### src/rtl/i2c_target_regfile.sv
// I2C target exposing a pointer-addressed byte register window to a host register bank.
// SDA/SCL are oversampled on the system clock; no logic runs on SCL.
module i2c_target_regfile #(
  parameter int NUM_REGS    = 16,
  parameter int PTR_W       = 4,
  parameter int SYNC_STAGES = 2
) (
  input  logic             i_clk,
  input  logic             i_rst,
  input  logic             i_sda_in,
  input  logic             i_scl_in,
  input  logic [6:0]       i_slave_addr,
  output logic             o_sda_out,
  output logic             o_sda_en,
  output logic             o_wr_stb,
  output logic [PTR_W-1:0] o_wr_idx,
  output logic [7:0]       o_wr_data,
  output logic [PTR_W-1:0] o_rd_idx,
  input  logic [7:0]       i_rd_data,
  output logic             o_busy,
  output logic             o_error,
  output logic [3:0]       o_dbg_state
);

  typedef enum logic [3:0] {
    S_IDLE, S_ADDR, S_ADDR_ACK, S_PTR, S_PTR_ACK,
    S_WDATA, S_WDATA_ACK, S_TX, S_TX_ACK, S_WAIT_STOP
  } state_t;

  logic [SYNC_STAGES-1:0] r_sda_sync, r_scl_sync;
  logic r_sda_d, r_scl_d;
  logic r_start, r_stop, r_scl_rise, r_scl_fall;
  logic w_sda, w_scl;

  state_t           r_state, w_state_n;
  logic [3:0]       r_cnt, w_cnt_n;
  logic [7:0]       r_shift, w_shift_n;
  logic [PTR_W-1:0] r_ptr, w_ptr_n, w_ptr_inc;
  logic             r_sda_en, w_sda_en_n;
  logic             r_busy, w_busy_n;
  logic             r_rw, w_rw_n;
  logic             r_mack, w_mack_n;
  logic             r_wr_stb, w_wr_stb_n;
  logic [PTR_W-1:0] r_wr_idx, w_wr_idx_n;
  logic [7:0]       r_wr_data, w_wr_data_n;
  logic             r_error, w_error_n;
  logic             w_byte_done, w_ptr_ok, w_rx_state;

  assign w_sda = r_sda_sync[SYNC_STAGES-1];
  assign w_scl = r_scl_sync[SYNC_STAGES-1];

  always_ff @(posedge i_clk) begin
    if (i_rst) begin
      r_sda_sync <= '1;
      r_scl_sync <= '1;
      r_sda_d    <= 1'b1;
      r_scl_d    <= 1'b1;
      r_start    <= 1'b0;
      r_stop     <= 1'b0;
      r_scl_rise <= 1'b0;
      r_scl_fall <= 1'b0;
    end else begin
      r_sda_sync <= {r_sda_sync[SYNC_STAGES-2:0], i_sda_in};
      r_scl_sync <= {r_scl_sync[SYNC_STAGES-2:0], i_scl_in};
      r_sda_d    <= w_sda;
      r_scl_d    <= w_scl;
      r_start    <= r_sda_d & ~w_sda & r_scl_d & w_scl;
      r_stop     <= ~r_sda_d & w_sda & r_scl_d & w_scl;
      r_scl_rise <= ~r_scl_d & w_scl;
      r_scl_fall <= r_scl_d & ~w_scl;
    end
  end

  // r_cnt counts SCL rises, so a START/STOP arriving on the rise of bit k sees r_cnt=k;
  // r_cnt>=2 therefore means at least one whole bit of the byte was already clocked in.
  assign w_byte_done = r_scl_fall && (r_cnt == 4'd8);
  assign w_ptr_ok    = ({1'b0, r_shift} < 9'(NUM_REGS));
  assign w_ptr_inc   = (r_ptr == PTR_W'(NUM_REGS - 1)) ? '0 : r_ptr + PTR_W'(1);
  assign w_rx_state  = (r_state == S_ADDR) || (r_state == S_PTR) || (r_state == S_WDATA);

  always_comb begin
    w_state_n   = r_state;
    w_cnt_n     = r_cnt;
    w_shift_n   = r_shift;
    w_ptr_n     = r_ptr;
    w_sda_en_n  = r_sda_en;
    w_busy_n    = r_busy;
    w_rw_n      = r_rw;
    w_mack_n    = r_mack;
    w_wr_stb_n  = 1'b0;
    w_wr_idx_n  = r_wr_idx;
    w_wr_data_n = r_wr_data;
    w_error_n   = 1'b0;
    if (r_start || r_stop) begin
      w_state_n  = r_start ? S_ADDR : S_IDLE;
      w_cnt_n    = '0;
      w_sda_en_n = 1'b0;
      w_busy_n   = 1'b0;
      if ((r_state == S_PTR || r_state == S_WDATA) && r_cnt >= 4'd2) w_error_n = 1'b1;
    end else begin
      if (r_scl_rise && w_rx_state) begin
        w_shift_n = {r_shift[6:0], r_sda_d};
        w_cnt_n   = r_cnt + 4'd1;
      end
      case (r_state)
        S_ADDR: if (w_byte_done) begin
          w_cnt_n = '0;
          if (r_shift[7:1] == i_slave_addr) begin
            w_state_n  = S_ADDR_ACK;
            w_sda_en_n = 1'b1;
            w_busy_n   = 1'b1;
            w_rw_n     = r_shift[0];
          end else begin
            w_state_n = S_WAIT_STOP;
          end
        end
        S_ADDR_ACK: if (r_scl_fall) begin
          w_cnt_n = '0;
          if (r_rw) begin
            w_state_n  = S_TX;
            w_shift_n  = i_rd_data;
            w_sda_en_n = ~i_rd_data[7];
          end else begin
            w_state_n  = S_PTR;
            w_sda_en_n = 1'b0;
          end
        end
        S_PTR: if (w_byte_done) begin
          w_cnt_n = '0;
          if (w_ptr_ok) begin
            w_ptr_n    = r_shift[PTR_W-1:0];
            w_sda_en_n = 1'b1;
            w_state_n  = S_PTR_ACK;
          end else begin
            w_error_n = 1'b1;
            w_state_n = S_WAIT_STOP;
          end
        end
        S_PTR_ACK, S_WDATA_ACK: if (r_scl_fall) begin
          w_sda_en_n = 1'b0;
          w_cnt_n    = '0;
          w_state_n  = S_WDATA;
        end
        S_WDATA: if (w_byte_done) begin
          w_cnt_n     = '0;
          w_wr_stb_n  = 1'b1;
          w_wr_idx_n  = r_ptr;
          w_wr_data_n = r_shift;
          w_ptr_n     = w_ptr_inc;
          w_sda_en_n  = 1'b1;
          w_state_n   = S_WDATA_ACK;
        end
        S_TX: if (r_scl_fall) begin
          if (r_cnt == 4'd7) begin
            w_sda_en_n = 1'b0;
            w_cnt_n    = '0;
            w_state_n  = S_TX_ACK;
          end else begin
            w_shift_n  = {r_shift[6:0], 1'b0};
            w_sda_en_n = ~r_shift[6];
            w_cnt_n    = r_cnt + 4'd1;
          end
        end
        // Pointer advances on the master's ACK so rd_idx already names the next byte at reload.
        S_TX_ACK: begin
          if (r_scl_rise) begin
            w_mack_n = r_sda_d;
            if (!r_sda_d) w_ptr_n = w_ptr_inc;
          end else if (r_scl_fall) begin
            if (!r_mack) begin
              w_state_n  = S_TX;
              w_shift_n  = i_rd_data;
              w_sda_en_n = ~i_rd_data[7];
              w_cnt_n    = '0;
            end else begin
              w_state_n = S_WAIT_STOP;
            end
          end
        end
        default: ;
      endcase
    end
  end

  always_ff @(posedge i_clk) begin
    if (i_rst) begin
      r_state   <= S_IDLE;
      r_cnt     <= '0;
      r_shift   <= '0;
      r_ptr     <= '0;
      r_sda_en  <= 1'b0;
      r_busy    <= 1'b0;
      r_rw      <= 1'b0;
      r_mack    <= 1'b1;
      r_wr_stb  <= 1'b0;
      r_wr_idx  <= '0;
      r_wr_data <= '0;
      r_error   <= 1'b0;
    end else begin
      r_state   <= w_state_n;
      r_cnt     <= w_cnt_n;
      r_shift   <= w_shift_n;
      r_ptr     <= w_ptr_n;
      r_sda_en  <= w_sda_en_n;
      r_busy    <= w_busy_n;
      r_rw      <= w_rw_n;
      r_mack    <= w_mack_n;
      r_wr_stb  <= w_wr_stb_n;
      r_wr_idx  <= w_wr_idx_n;
      r_wr_data <= w_wr_data_n;
      r_error   <= w_error_n;
    end
  end

  assign o_sda_en    = r_sda_en;
  assign o_sda_out   = ~r_sda_en;
  assign o_wr_stb    = r_wr_stb;
  assign o_wr_idx    = r_wr_idx;
  assign o_wr_data   = r_wr_data;
  assign o_rd_idx    = r_ptr;
  assign o_busy      = r_busy;
  assign o_error     = r_error;
  assign o_dbg_state = r_state;

endmodule
### config.mk
export PLATFORM = asap7
export DESIGN_NAME = i2c_target_regfile
export DESIGN_NICKNAME = d
export VERILOG_FILES = /design/src/rtl/i2c_target_regfile.sv
export SDC_FILE = /design/constraint.sdc
export NUM_CORES = 1
export LEC_CHECK = 0
export BUFFER_PORTS_ARGS = -buffer_cell BUFx4_ASAP7_75t_R
export CELL_PAD_IN_SITES_DETAIL_PLACEMENT = 1
export CELL_PAD_IN_SITES_GLOBAL_PLACEMENT = 1
export CORE_MARGIN = 1
export CORE_UTILIZATION = 33
export CORNER = TC
export DETAILED_ROUTE_END_ITERATION = 7
export PLACE_DENSITY = 0.59
export SYNTH_ARGS = -nofsm -noshare
export SYNTH_HDL_FRONTEND = slang
export SYNTH_SLANG_ARGS = --single-unit
export TNS_END_PERCENT = 30
### constraint.sdc
# times in ps, capacitances in fF
create_clock -name i_clk -period 700 [get_ports i_clk]
set_input_delay 140 -clock i_clk [delete_from_list [all_inputs] [get_ports i_clk]]
set_output_delay 140 -clock i_clk [all_outputs]
set_load 0.5 [all_outputs]
== After elaboration in Yosys (flattened, before gate mapping) ==
Cells that the tools add are included.
Operators by class
  add/subtract/negate cells: 2
  multipliers: 0
  divide/modulo/power cells: 0
  order comparisons: 2
  equal/unequal tests: 34
  shift-type cells: 0
  multiplexer cells: 61
  bitwise gates (word level): 17
  reductions and logical operators: 22
Operators with widths (count)
  4-bit two-way mux: 27
  8-bit two-way mux: 8
  4-bit case mux with 7 select lines: 1
  2-bit != test, second input constant: 12
  8-bit case mux with 3 select lines: 1
  4-bit by 3-bit == test with 1-bit output, second input constant: 5
  1-bit two-way mux: 20
  3-bit != test, second input constant: 6
  4-bit case mux with 4 select lines: 1
  4-bit == test, second input constant: 3
  4-bit case mux with 3 select lines: 1
  12-bit AND reduction: 1
  10-bit AND reduction: 1
  3-bit by 2-bit != test with 1-bit output, second input constant: 3
  1-bit inverter: 9
  3-bit AND reduction: 3
  3-bit OR reduction: 3
  4-bit by 1-bit adder with 4-bit output, second input constant: 2
  1-bit AND: 8
  4-bit by 2-bit == test with 1-bit output, second input constant: 2
  8-bit by 5-bit less-than comparator with 1-bit output, second input constant: 1
  8-bit nonzero test: 1
  7-bit == test: 1
  1-bit case mux with 7 select lines: 1
  other kinds (11): 17
Word-level totals
  flip-flop bits (word level): 48
  latch bits: 0
  bits in writable memories: 0
  memory bits (read-only): 0
  bits of input ports: 19
  output and inout bits: 25
  word-level logic and storage cells: 158
  memories kept: 0

== Depth between registers and ports, before layout ==
Gate-level depths: netlist (run 1).
  depth after elaboration: 9
  gate-level depth with buffers: 8
  mapped depth without buffers: 6

== Worst setup path after synthesis (run 1) ==
OpenSTA, ideal clock, no wires.
  path kind: input -> register
  start: input i_slave_addr[0]
  end: register r_state[1] (netlist: o_dbg_state[1])
  setup time: 21.6 ps
  arrival: 313.8 ps
  required time: 678.4 ps
  path slack: 364.6 ps
  stages on the path: 6
  path buffers: 0
  cell sequence: XOR2x2 AND4x1 AND4x1 NOR3x1 OR3x1 AOI21x1
On the way
  word-level cells in the longest chain between the ends: 5
RTL lines
  start, declared: RTL line 12  | input logic [6:0] i_slave_addr,
  7-bit == test: RTL line 108  | if (r_shift[7:1] == i_slave_addr) begin
  4-bit two-way mux: RTL line 108
  4-bit two-way mux: RTL line 106  | S_ADDR: if (w_byte_done) begin
  4-bit case mux with 7 select lines: RTL line 105  | case (r_state)
  4-bit two-way mux: RTL line 94  | if (r_start || r_stop) begin
  end signal, assigned: RTL line 200  | r_state <= w_state_n;
  end, declared: RTL line 35  | state_t r_state, w_state_n;
No other way between the ends. The select of a mux whose other input is x is not followed.
A chain may end at the register's enable or synchronous reset.

== Worst setup path in the final report (run 1) ==
  start: register r_state[1] (netlist: o_dbg_state[1])
  end: output o_dbg_state[1]
RTL lines
  end, declared: RTL line 22  | output logic [3:0] o_dbg_state
No word-level cell between the ends.

==> results, run 1 <==
- For this run, the number of Yosys warnings is 1.
- The number of buffers between clock root and the deepest sink is 2.
- The type of the worst setup path is reg -> out.
- The worst pin sits at a relative slew slack of 37.0%.
- The synthesized netlist devotes 0% of its cell area to adder and majority cells.
- The fraction of the mapped netlist area in compound gates is 28.4%.
- After synthesis, the mean cell area works out to 0.125 µm².
- Relative to the synthesized area, the layout overhead comes to 14.2%.
- The synthesized netlist contains 42 unique library cells.
- Summed over all instances, the cell type with the most area after synthesis is DFFHQNx1_ASAP7_75t_R.
- Global routing finished with a remaining overflow of 0.
- Prior to clock tree synthesis, the placed netlist has a worst setup slack of 264 ps.
- At the worst endpoint, the arrival time is 267 ps.
- The accumulated negative setup slack is 0 ps.
- The footprint of the flip-flops and latches is 14.0 µm².
- The post-synth design cell area is 41.1 µm².
- For this run, the top clock speed supported by timing is 2460 MHz.
- The placed instances occupy a cell area of 45.8 µm².
- For this block, the routed nets add up to 950 µm of wire.
- The worst path meets setup with 293 ps of slack.
- The post-layout minimum cycle time is 407 ps.
- The cell count after synthesis came out at 328.
- Before antenna repair, the detailed router went through 3 iterations.
- After floorplanning, the core was sized to cover 123 µm².
- The standard cell with the maximum stage delay on the critical path is DFFHQNx1_ASAP7_75t_R.
- The flow ran to the end, and the final reports show no timing, DRC or antenna violations.
- The fraction of the yosys area taken by sequential cells is 34.0%.
- The cell sitting at the root of the clock tree is a BUFx4_ASAP7_75t_R.
- The largest net degree at the start of global routing is 26.
- The number of max-cap violations is 0.
- The post-CTS clock slew at the launch and capture registers of the worst setup and hold paths is 33 ps.
- The multi-input combinational cells in the finished layout cover a total of 22.7 µm².
- The number of port buffers is 43.
- The synthesized netlist net count is 347.
- The signal on the critical path passes through INVx1, BUFx4.
- Once the clock tree was built, the resizer swapped 0 gates to a different size.
- After synthesis, the largest family of logic cells by area is compound AO/OA/AOI/OAI gates.
- The last weighted congestion value of the routability-driven placer is 0.548.
- Global routing used 6.79% of the available tracks across all layers.
- The ratio of cells with drive above 1 in the final layout is 33.5%.
- The nature of the critical path endpoint is an output pin.
- The HPWL after detailed placement is 708 µm.
- After filler insertion, the fill cell instance count of the layout stands at 756.
- The end of the worst register-to-register path is o_wr_idx[3]$_SDFFE_PP0P_.
- In this run the count of I/O pins placed on the die edge is 44.
- The die height is 13.2 µm.
- The hold-critical path depth is 1.
- Counting the buffers created by CTS gives 5.
- The number of antenna cells inserted is 0.
- The path class of the tightest hold or removal check is reg -> reg.
- The synthesized netlist devotes 23.6% of its cell area to simple gates.
- The DRC marker count from the first detailed-route iteration is 112.
- The count of final hold-check violations is 0.
- The via count of the first global-routing pass is 2890.
- The xor/xnor share of the synthesized area is 3.12%.
- Post-CTS timing repair inserted 0 buffers for setup.
- The most used flip-flop cell after synthesis is DFFHQNx1_ASAP7_75t_R.
- The starting density of the core is 33.4%.
- The worst setup path is launched from a register.
- The final design instance area without fill is 46.9 µm².
- For this run, the slowest stage of the critical path takes 112 ps.
- The hold-fix buffer count after cts is 0.
- The final routed wire length divided by cell count is 2.14 µm.
- Counting flops and latches in the post-synthesis netlist gives 48.
- The number of cells on the worst reg-to-reg path is 5.
- Using the TritonRoute via totals, the vias-per-cell ratio works out to 6.93.
- Across the VDD grid, the largest voltage drop is 2.55 mV.
- The maximum level of the CTS H-tree is 2.
- The total setup violations reported at the end of the flow is 0.
- Excluding fillers, the count of instances in the completed layout stands at 443.
- The cell count after placement is 435.
- Across all register-to-register paths, the minimum setup slack is 303 ps.
- The clock tree from TritonCTS is built.
- The tree built by TritonCTS fans out to 48 sinks.
- In this run the power density over the cells is 4990 nW/µm².
- The leakage power is 0.0466 µW.
- The count of pins over their slew limit came to 0.
- In the layout the commonest cells are INVx1_ASAP7_75t_R (48), BUFx4_ASAP7_75t_R (48), DFFHQNx1_ASAP7_75t_R (48).
- In this run the core area contains 41 standard-cell rows.
- Setup repair after global routing left no endpoint under its margin.
- The die outline area is 173 µm².
- The terminating pin of the worst hold path is r_sda_sync[1]$_SDFF_PP1_.
- The share of synthesized area in the top cell type comes to 34.0%.
- The global-route wire length before repair is 1510 µm.
- The post-route antenna net violation count is 0.
- Measured along the x axis, the die boundary spans 13.2 µm.
- The required time reported for the critical path endpoint is 560 ps.
- The final critical path takes up 58.1% of the cycle.
- Sorting the synthesized cells by area gives the leading types as DFFHQNx1_ASAP7_75t_R (34%), NAND2x1_ASAP7_75t_R (7.0%), OA211x2_ASAP7_75t_R (6.5%).
- For the pin with the worst max-slew slack, the measured transition is 202 ps.
- The final net count is 379.
- On the final layout, the worst clock skew is 5.82 ps.
- Along the worst path, the maximum fanout reaches 15.
- In this run the critical register-to-register path is launched from o_dbg_state[0]$_SDFFE_PP0P_.
- Summing internal, switching and leakage power gives 234 µW.
- The routed layout has 3072 vias.
- The share of flip-flops with an asynchronous set or reset is 0%.
- The origin of the worst min-delay path is r_sda_sync[0]$_SDFF_PP1_.
- The later pin in the worst-skew pair is clocked with a latency of 61 ps.
- The number of DRC violations after detailed routing is 0.
==> cell type report <==
cell class / instances / area share, %
Timing Repair Buffer: 43 / 9.35
Multi-Input combinational cell: 211 / 48.3
Tap cell: 82 / 5.09
Clock buffer: 6 / 2.02
Clock inverter: 2 / 0.404
Sequential cell: 48 / 29.8
Inverter: 51 / 5.06
==> worst max path at each step <==
stage               cells past startpoint  slack (ps)                         from                           to
finish                                  2         293  o_dbg_state[1]$_SDFFE_PP0P_               o_dbg_state[1]
global route                            2         284  o_dbg_state[1]$_SDFFE_PP0P_               o_dbg_state[1]
CTS                                     2         293  o_dbg_state[3]$_SDFFE_PP0P_               o_dbg_state[3]
detailed placement                      5         264                        i_rst          r_cnt[1]$_SDFF_PP0_
global placement                        5         267                        i_rst          r_cnt[1]$_SDFF_PP0_
floorplan                               6         365              i_slave_addr[0]  o_dbg_state[1]$_SDFFE_PP0P_
==> flip-flops by register name (all words and copies together) (netlist names), 2 cells and up <==
signal and count:
r_scl_sync 2, o_dbg_state 4, o_wr_data 8, r_shift 8
r_sda_sync 2, r_cnt 4, o_wr_idx 4, o_rd_idx 4
==> logic make-up (layout without fill, tap and decap cells) <==
family                    count (synthesis)  count (layout)
and+or+nand+nor                         103             103
AOI/OAI and AO/OA                       100             100
xor gates and xnor gates                  8               8
DFF                                      48              48
buffers and inverters                    69             102
==> synthesized netlist by cell type (2+ instances only) <==
| cell type | instances |
|---|---|
| BUFx12f_ASAP7_75t_R | 2 |
| XOR2x2_ASAP7_75t_R | 7 |
| BUFx3_ASAP7_75t_R | 3 |
| OR5x1_ASAP7_75t_R | 4 |
| OR2x2_ASAP7_75t_R | 8 |
| BUFx6f_ASAP7_75t_R | 3 |
| NAND2x1_ASAP7_75t_R | 33 |
| NOR2x1_ASAP7_75t_R | 10 |
| OAI21x1_ASAP7_75t_R | 6 |
| OAI22x1_ASAP7_75t_R | 8 |
| OR4x1_ASAP7_75t_R | 3 |
| OA21x2_ASAP7_75t_R | 10 |
| AO21x1_ASAP7_75t_R | 23 |
| DFFHQNx1_ASAP7_75t_R | 48 |
| AOI22x1_ASAP7_75t_R | 7 |
| AND4x1_ASAP7_75t_R | 7 |
| NOR3x1_ASAP7_75t_R | 2 |
| OR3x1_ASAP7_75t_R | 9 |
| AND3x1_ASAP7_75t_R | 11 |
| AND2x2_ASAP7_75t_R | 11 |
| BUFx2_ASAP7_75t_R | 7 |
| BUFx4f_ASAP7_75t_R | 2 |
| AO32x1_ASAP7_75t_R | 5 |
| AOI21x1_ASAP7_75t_R | 11 |
| INVx1_ASAP7_75t_R | 48 |
| OA211x2_ASAP7_75t_R | 23 |
| AOI221x1_ASAP7_75t_R | 2 |
==> per-stage QoR <==
stage | hold slack (ps) | util, %
global route | 46.4 | 38.1
global placement | 46.1 | 37.2
finish | 45.0 | 38.1
CTS | 45.8 | 38.1
detailed placement | 46.5 | 37.2
floorplan | 45.7 | -
==> critical path, delay by kind of cell (launching register included) <==
| kind | cells | cell delay [ps] |
|---|---|---|
| flops | 1 | 112 |
| buf+inv | 2 | 91 |
==> per-layer routing <==
layer / track usage, % / wire [µm]
M5: 2.31 / 34
M4: 1.70 / 52
M3: 12.6 / 436
M6: 0 / 0
M7: 0 / 0
M2: 16.7 / 426
==> report_power, final <==
part | total (µW) | internal (µW) | switching (µW)
sequential | 97.8 | 86.6 | 11.1
combinational | 77.1 | 38.2 | 38.9
clock | 59.3 | 28.8 | 30.5
total | 234 | 154 | 80.5
No activity file was read; power rests on OpenSTA's default activity.
==> run 2, diff against run 1 <==
clock period = 420 ps   (was 700 ps; I/O delays follow)
==> run 2 against run 1 <==
Die area unchanged. Register-to-register slack lost 240 ps. Sequential power is 63% higher. Global-route usage rose by 0.23 points. Critical endpoint is now r_shift[6]$_SDFFE_PP0N_. Highest routed layer unchanged. Critical path type is now reg -> reg.
==> results, run 2 (synthesis gave the netlist of run 1 again) <==
- The wire length reported by the detailed router is 980 µm (+3.2%).
- The combinational cell fraction of total power is 36.5% (+3.6 points).
- The accumulated negative setup slack is 0 ps (unchanged).
- The worst hold slack across all endpoints is 45.6 ps (+0.603 ps).
- The largest net degree at the start of global routing is 24 (-7.7%).
- The clock network fraction of total power is 21.0% (-4.3 points).
- Setup repair after global routing left no endpoint under its margin.
- The die height was 13.2 µm (unchanged).
- The via count of the first global-routing pass came to 3030 (+4.8%).
- The setup fix buffers added after clock tree synthesis is 0 (unchanged).
- The final design instance area without fill is 47.2 µm² (+0.53%).
- The chip width is 13.2 µm (unchanged).
- The global-route wire length before repair is 1550 µm (+3.1%).
- The top cell types in the final layout, fill and taps aside, are INVx1_ASAP7_75t_R (48), BUFx4_ASAP7_75t_R (48), DFFHQNx1_ASAP7_75t_R (48).
- The required time reported for the critical path endpoint came to 468 ps (-92 ps).
- The last weighted congestion value of the routability-driven placer is 0.556 (+1.5%).
- The sequential share of power came to 42.5% (+0.8 points).
- The starting density of the core is 33.4% (unchanged).
- The hold-fix buffer count after cts is 0 (unchanged).
- The number of port buffers is 43 (unchanged).
- The later-pin clock latency in the skew report was 61 ps (about the same).
- The kind of start point of the critical path is a register.
- The top-level port count came to 44 (unchanged).
- The total of cells resized after clock tree synthesis is 0 (unchanged).
- The number of DRC violations after detailed routing is 0 (unchanged).
- The final net count is 385 (+1.6%).
- The number of antenna cells inserted is 0 (unchanged).
- The post-CTS clock slew at the launch and capture registers of the worst setup and hold paths came to 30 ps (-2 ps).
- The setup skew after layout is 4.80 ps (-1.02 ps).
- The area of the placeable core is 123 µm² (unchanged).
- The worst setup path is captured at a register.
- Compared with the post-synthesis result, the final layout area differs by 14.8%.
- The power density over the cells is 7910 nW/µm² (+59%).
- The number of clock sinks is 48 (unchanged).
- The worst ir drop on vdd came to 3.68 mV (+45%).
- The maximum level of the CTS H-tree is 2 (unchanged).
- Timing would allow up to 2800 MHz.
- The DRC marker count from the first detailed-route iteration is 50 (-55%).
- The ratio of cells with drive above 1 in the final layout was 34.6% (+1.1 points).
- The number of cells in the finished layout apart from fillers was 449 (+1.4%).
- The total congestion overflow after global routing is 0 (unchanged).
- The via density per instance came to 6.93 (about the same).
- The number of filler instances in the final layout is 746 (-1.3%).
- The measured slew at the worst slew-check pin is 119 ps (-83.0 ps).
- The total clock buffers created by CTS is 5 (unchanged).
- The total setup violations reported at the end of the flow is 0 (unchanged).
- The number of iterations in the first detailed-routing pass is 3 (unchanged).
- The count of final hold-check violations is 0 (unchanged).
- The min-delay analysis places its worst path in the category reg -> reg.
- The final routed wire length divided by cell count is 2.18 µm (+1.8%).
- The cell count after placement was 441 (+1.4%).
- The net switching share of the total power came to 35.9% (+1.6 points).
- The count of pins over their slew limit was 0 (unchanged).
- The routed design could run at a clock period as short as 357 ps.
- The headroom to the max-slew limit was 62.9% (+26 points).
- The row count is 41 (unchanged).
- The via count of the routed design is 3111 (+1.3%).
- The leakage power is 0.0471 µW (+1.1%).
- The detailed placer's ending HPWL came to 739 µm (+4.5%).
- The die outline area is 173 µm² (unchanged).
- The number of max-cap violations is 0 (unchanged).
- The clock root buffer is BUFx4_ASAP7_75t_R.
- The run finished with clean final reports.
- The worst setup path is of the reg -> reg kind.
- The clock tree from TritonCTS is built.
- The number of buffers between clock root and the deepest sink came to 2 (unchanged).
- The worst-path maximum fanout is 14 (-1).
- The post-route antenna net violation count is 0 (unchanged).
- The endpoint arrival time on the critical path is 405 ps (+138 ps).
- The global-route usage over all layers came to 7.02% (+0.23 points).
- The net switching power was 134 µW (+67%).
- The fraction of the cycle the final worst path needs is 84.9%.
- The post-place instance area is 46.4 µm² (+1.3%).
- The internal portion of total power is 239 µW (+56%).
-- run 2: cell count changes in the layout (fill, tap and decap cells not counted), sizes merged --
cell / change
BUF: +6
-- run 2: worst paths after layout --
path	from	to	slack, ps	cells past startpoint
setup / recovery	o_dbg_state[2]$_SDFFE_PP0P_	r_shift[6]$_SDFFE_PP0N_	63	6
hold / removal	r_sda_sync[0]$_SDFF_PP1_	r_sda_sync[1]$_SDFF_PP1_	46	1
setup reg to reg	o_dbg_state[2]$_SDFFE_PP0P_	r_shift[6]$_SDFFE_PP0N_	63	6
hold reg to reg	r_sda_sync[0]$_SDFF_PP1_	r_sda_sync[1]$_SDFF_PP1_	46	1
-- run 2: layout make-up --
cell class	instances	area, µm²	area share (%)
multi-input combinational	211	22.7	48.0
clock buffer	6	0.627	1.33
sequential	48	14.0	29.7
clock inverter	2	0.175	0.371
inverter	51	2.38	5.04
timing repair buffer	49	4.97	10.5
tap	82	2.39	5.07
-- run 2: layer usage --
layer,vias up,routed length [µm],track usage [%]
M1,1211,-,-
M2,1738,435,16.6
M3,133,459,13.5
M4,29,57,2.29
M5,0,27,1.98
M6,0,0,0
M7,-,0,0
-- run 2: worst max-delay path, cell delays in order (launching register included) --
cell and delay [ps]:
DFFHQNx1_ASAP7_75t_R 100, NOR2x1_ASAP7_75t_R 46, AND4x1_ASAP7_75t_R 56, AO32x1_ASAP7_75t_R 68
AO22x1_ASAP7_75t_R 44, NAND2x1_ASAP7_75t_R 12, AOI21x1_ASAP7_75t_R 11
-- run 2: power groups by stage --
stage | clock [µW] | sequential (µW) | combinational (µW)
after global routing | 83.9 | 159 | 144
after floorplan | 0 | 157 | 121
after CTS | 80.0 | 158 | 137
after global placement | 0 | 164 | 136
after detailed placement | 0 | 164 | 136
final | 78.5 | 159 | 136
-- run 2: through the flow --
| stage | power, µW | setup slack (ps) | util, % |
|---|---|---|---|
| 4_1_cts | 375 | 68.8 | 38.3 |
| 5_1_grt | 387 | 51.0 | 38.3 |
| 2_1_floorplan | 278 | 123 | - |
| 3_5_place_dp | 301 | 71.0 | 37.7 |
| 3_3_place_gp | 301 | 77.8 | 37.7 |
| 6_report | 373 | 63.5 | 38.3 |
==> run 3, diff against run 2 <==
clock period = 345 ps   (was 420 ps; I/O delays follow)
==> run 3 against run 2 <==
Cell count rose by 1.1%. Register-to-register slack got worse by 40 ps. Core utilization rose by 0.58 points. Total power rose by 28%. Clock-buffer cell count rose by 2. Routed wire length rose by 0.10%. Clock skew fell by 0.76 ps. Critical path depth rose by 1. Clock power rose by 52%. Combinational power rose by 26%. Critical path type unchanged. Critical endpoint is now o_dbg_state[3]$_SDFFE_PP0P_.
==> results, run 3 (synthesis gave the netlist of run 1 again) <==
- The run finished with clean final reports.
- The cell repeated most along the worst path is AND3x1_ASAP7_75t_R.
- The DRC marker count from the first detailed-route iteration is 99 (+98%).
- The smallest setup slack after layout is 23.6 ps (-39.9 ps).
- The final net count came to 390 (+1.3%).
- STA classifies the critical path endpoint as a register.
- The global routing usage on M4 is 2.32% (+0.023 points).
- The setup skew after layout is 4.04 ps (-0.758 ps).
- The total setup violations reported at the end of the flow came to 0 (unchanged).
- The die height is 13.2 µm (unchanged).
- The achievable frequency is 3110 MHz (+11%).
- The post-place instance area is 46.8 µm² (+0.82%).
- The total congestion overflow after global routing is 0 (unchanged).
- The number of buffers between clock root and the deepest sink is 2 (unchanged).
- The post-CTS clock slew at the launch and capture registers of the worst setup and hold paths is 28 ps (-2 ps).
- The number of DRC violations after detailed routing is 0 (unchanged).
- The ratio of cells with drive above 1 in the final layout is 35.5% (+0.88 points).
- The hold-fix buffer count after cts is 0 (unchanged).
- The setup fix buffers added after clock tree synthesis came to 0 (unchanged).
- The maximum level of the CTS H-tree came to 2 (unchanged).
- The standard cell with the maximum stage delay on the critical path is DFFHQNx1_ASAP7_75t_R.
- The clock network fraction of total power is 24.9% (+3.9 points).
- The number of cells in the finished layout apart from fillers came to 454 (+1.1%).
- The delay contributed by the slowest stage of the critical path is 85 ps (-15 ps).
- The die outline area is 173 µm² (unchanged).
- The required time reported for the critical path endpoint is 396 ps (-72 ps).
- The area of the placeable core is 123 µm² (unchanged).
- The post-route antenna net violation count is 0 (unchanged).
- The global-route usage over all layers is 7.02% (about the same).
- In the layout the commonest cells are INVx1_ASAP7_75t_R (48), BUFx4_ASAP7_75t_R (48), DFFHQNx1_ASAP7_75t_R (48).
- The net switching share of the total power was 33.2% (-2.7 points).
- The largest net degree at the start of global routing is 25 (+4.2%).
- The net switching power is 159 µW (+19%).
- The number of max-cap violations was 0 (unchanged).
- The area of the multi-input gates is 22.7 µm² (unchanged).
- TritonCTS built the clock tree.
- The last weighted congestion value of the routability-driven placer came to 0.570 (+2.6%).
- Setup repair after global routing left no endpoint under its margin.
- The post-layout minimum cycle time was 321 ps (-35.1 ps).
- The top-level port count is 44 (unchanged).
- The headroom to the max-slew limit was 51.7% (-11 points).
- The footprint of the flip-flops and latches is 14.0 µm² (unchanged).
- The worst setup slack after placement is 23.3 ps (-47.7 ps).
- The worst-path maximum fanout is 8 (-6).
- The M3 usage is 13.4% (-0.070 points).
- The starting density of the core is 33.4% (unchanged).
- The detailed placer's ending HPWL came to 738 µm (-0.20%).
- The final routed wire length divided by cell count came to 2.16 µm (-1.0%).
- The count of final hold-check violations was 0 (unchanged).
- Compared with the post-synthesis result, the final layout area differs by 16.5%.
- The later-pin clock latency in the skew report was 61 ps (about the same).
- The number of filler instances in the final layout came to 757 (+1.5%).
- The endpoint arrival time on the critical path was 373 ps (-32 ps).
- STA classifies the critical path startpoint as a register.
- The final design instance area without fill was 47.9 µm² (+1.5%).
- The number of clock sinks is 48 (unchanged).
- The classification of the worst-slack hold path is in -> reg.
- The internal portion of total power is 320 µW (+34%).
- The number of iterations in the first detailed-routing pass is 3 (unchanged).
- The via density per instance came to 6.84 (-1.3%).
- The power density over the cells is 10000 nW/µm² (+27%).
- The total of cells resized after clock tree synthesis was 0 (unchanged).
- The count of pins over their slew limit came to 0 (unchanged).
- The chip width is 13.2 µm (unchanged).
- The via count of the routed design came to 3105 (-0.19%).
- The M2 usage is 16.5% (-0.13 points).
- The measured slew at the worst slew-check pin is 154 ps (+35.7 ps).
- The cell count after placement came to 446 (+1.1%).
- The global-route wire length before repair came to 1550 µm (-0.51%).
- The worst setup path is of the reg -> reg kind.
- The worst ir drop on vdd came to 4.99 mV (+35%).
- The wire length reported by the detailed router is 981 µm (+0.10%).
- The sequential share of power is 39.1% (-3.4 points).
- The number of port buffers is 43 (unchanged).
- The fraction of the cycle the final worst path needs is 93.2% (+8.3 points).
- The combined buffer and inverter count along the critical path came to 1 (+1).
- The clock root buffer is BUFx4_ASAP7_75t_R.
- Traced cell by cell, the critical path runs through BUFx3, OR2x2, AND3x1, AOI221x1, NAND3x1, OR4x1, AND3x1.
- The accumulated negative setup slack came to 0 ps (unchanged).
- The combinational cell fraction of total power is 36.0% (-0.5 points).
- The total clock buffers created by CTS came to 5 (unchanged).
- The highest-utilization routing layer at the global route stage is M2.
- The via count of the first global-routing pass came to 2979 (-1.7%).
- Grouping stages by cell kind, the critical path spends the most delay in simple AND/OR/NAND/NOR gates.
- The number of antenna cells inserted is 0 (unchanged).
- The leakage power was 0.0485 µW (+3.1%).
- The row count is 41 (unchanged).
-- run 3: cell count changes in the layout (fill, tap and decap cells not counted) --
| cell | delta |
|---|---|
| BUFx6f_ASAP7_75t_R | -1 |
| INVx5_ASAP7_75t_R | -1 |
| BUFx24_ASAP7_75t_R | +1 |
| BUFx3_ASAP7_75t_R | +6 |
| INVx3_ASAP7_75t_R | -1 |
| BUFx2_ASAP7_75t_R | +1 |
-- run 3: layer usage --
metal	share of wire [%]	wire (µm)
M7	0	0
M2	43	426
M4	6.1	60
M5	3.1	30
M6	0	0
M3	47	463
-- run 3: final timing paths --
path	to	slack [ps]	depth (start not counted)	from
setup / recovery	o_dbg_state[3]$_SDFFE_PP0P_	24	7	o_dbg_state[2]$_SDFFE_PP0P_
hold / removal	r_sda_sync[0]$_SDFF_PP1_	35	2	i_sda_in
setup reg to reg	o_dbg_state[3]$_SDFFE_PP0P_	24	7	o_dbg_state[2]$_SDFFE_PP0P_
hold reg to reg	r_sda_sync[1]$_SDFF_PP1_	44	1	r_sda_sync[0]$_SDFF_PP1_
-- run 3: stage by stage --
stage	power, µW	hold slack (ps)	utilization (%)
final	479	35.3	38.9
after detailed placement	367	46.3	38.0
after floorplan	338	45.7	-
after global placement	368	46.4	38.0
after global routing	497	31.0	38.9
after CTS	483	33.0	38.9
-- run 3: final cells by class --
type                    count  area share [%]
flip-flops and latches     48            29.2
well taps                  82            4.99
inverters                  51            4.96
multi-input cells         211            47.3
clock buffers               8            2.37
repair buffers             54            11.2
-- run 3: power by group through the flow --
stage	Combinational [µW]	Sequential [µW]	Clock [µW]
5_1_grt	181	188	127
2_1_floorplan	147	191	0
4_1_cts	173	188	122
3_3_place_gp	173	195	0
6_report	172	188	119
3_5_place_dp	172	195	0
-- run 3: worst reg2reg max path, stage by stage (launching register included) --
cell and delay [ps]:
DFFHQNx1_ASAP7_75t_R 85, BUFx3_ASAP7_75t_R 40, OR2x2_ASAP7_75t_R 27, AND3x1_ASAP7_75t_R 27
AOI221x1_ASAP7_75t_R 27, NAND3x1_ASAP7_75t_R 52, OR4x1_ASAP7_75t_R 30, AND3x1_ASAP7_75t_R 24
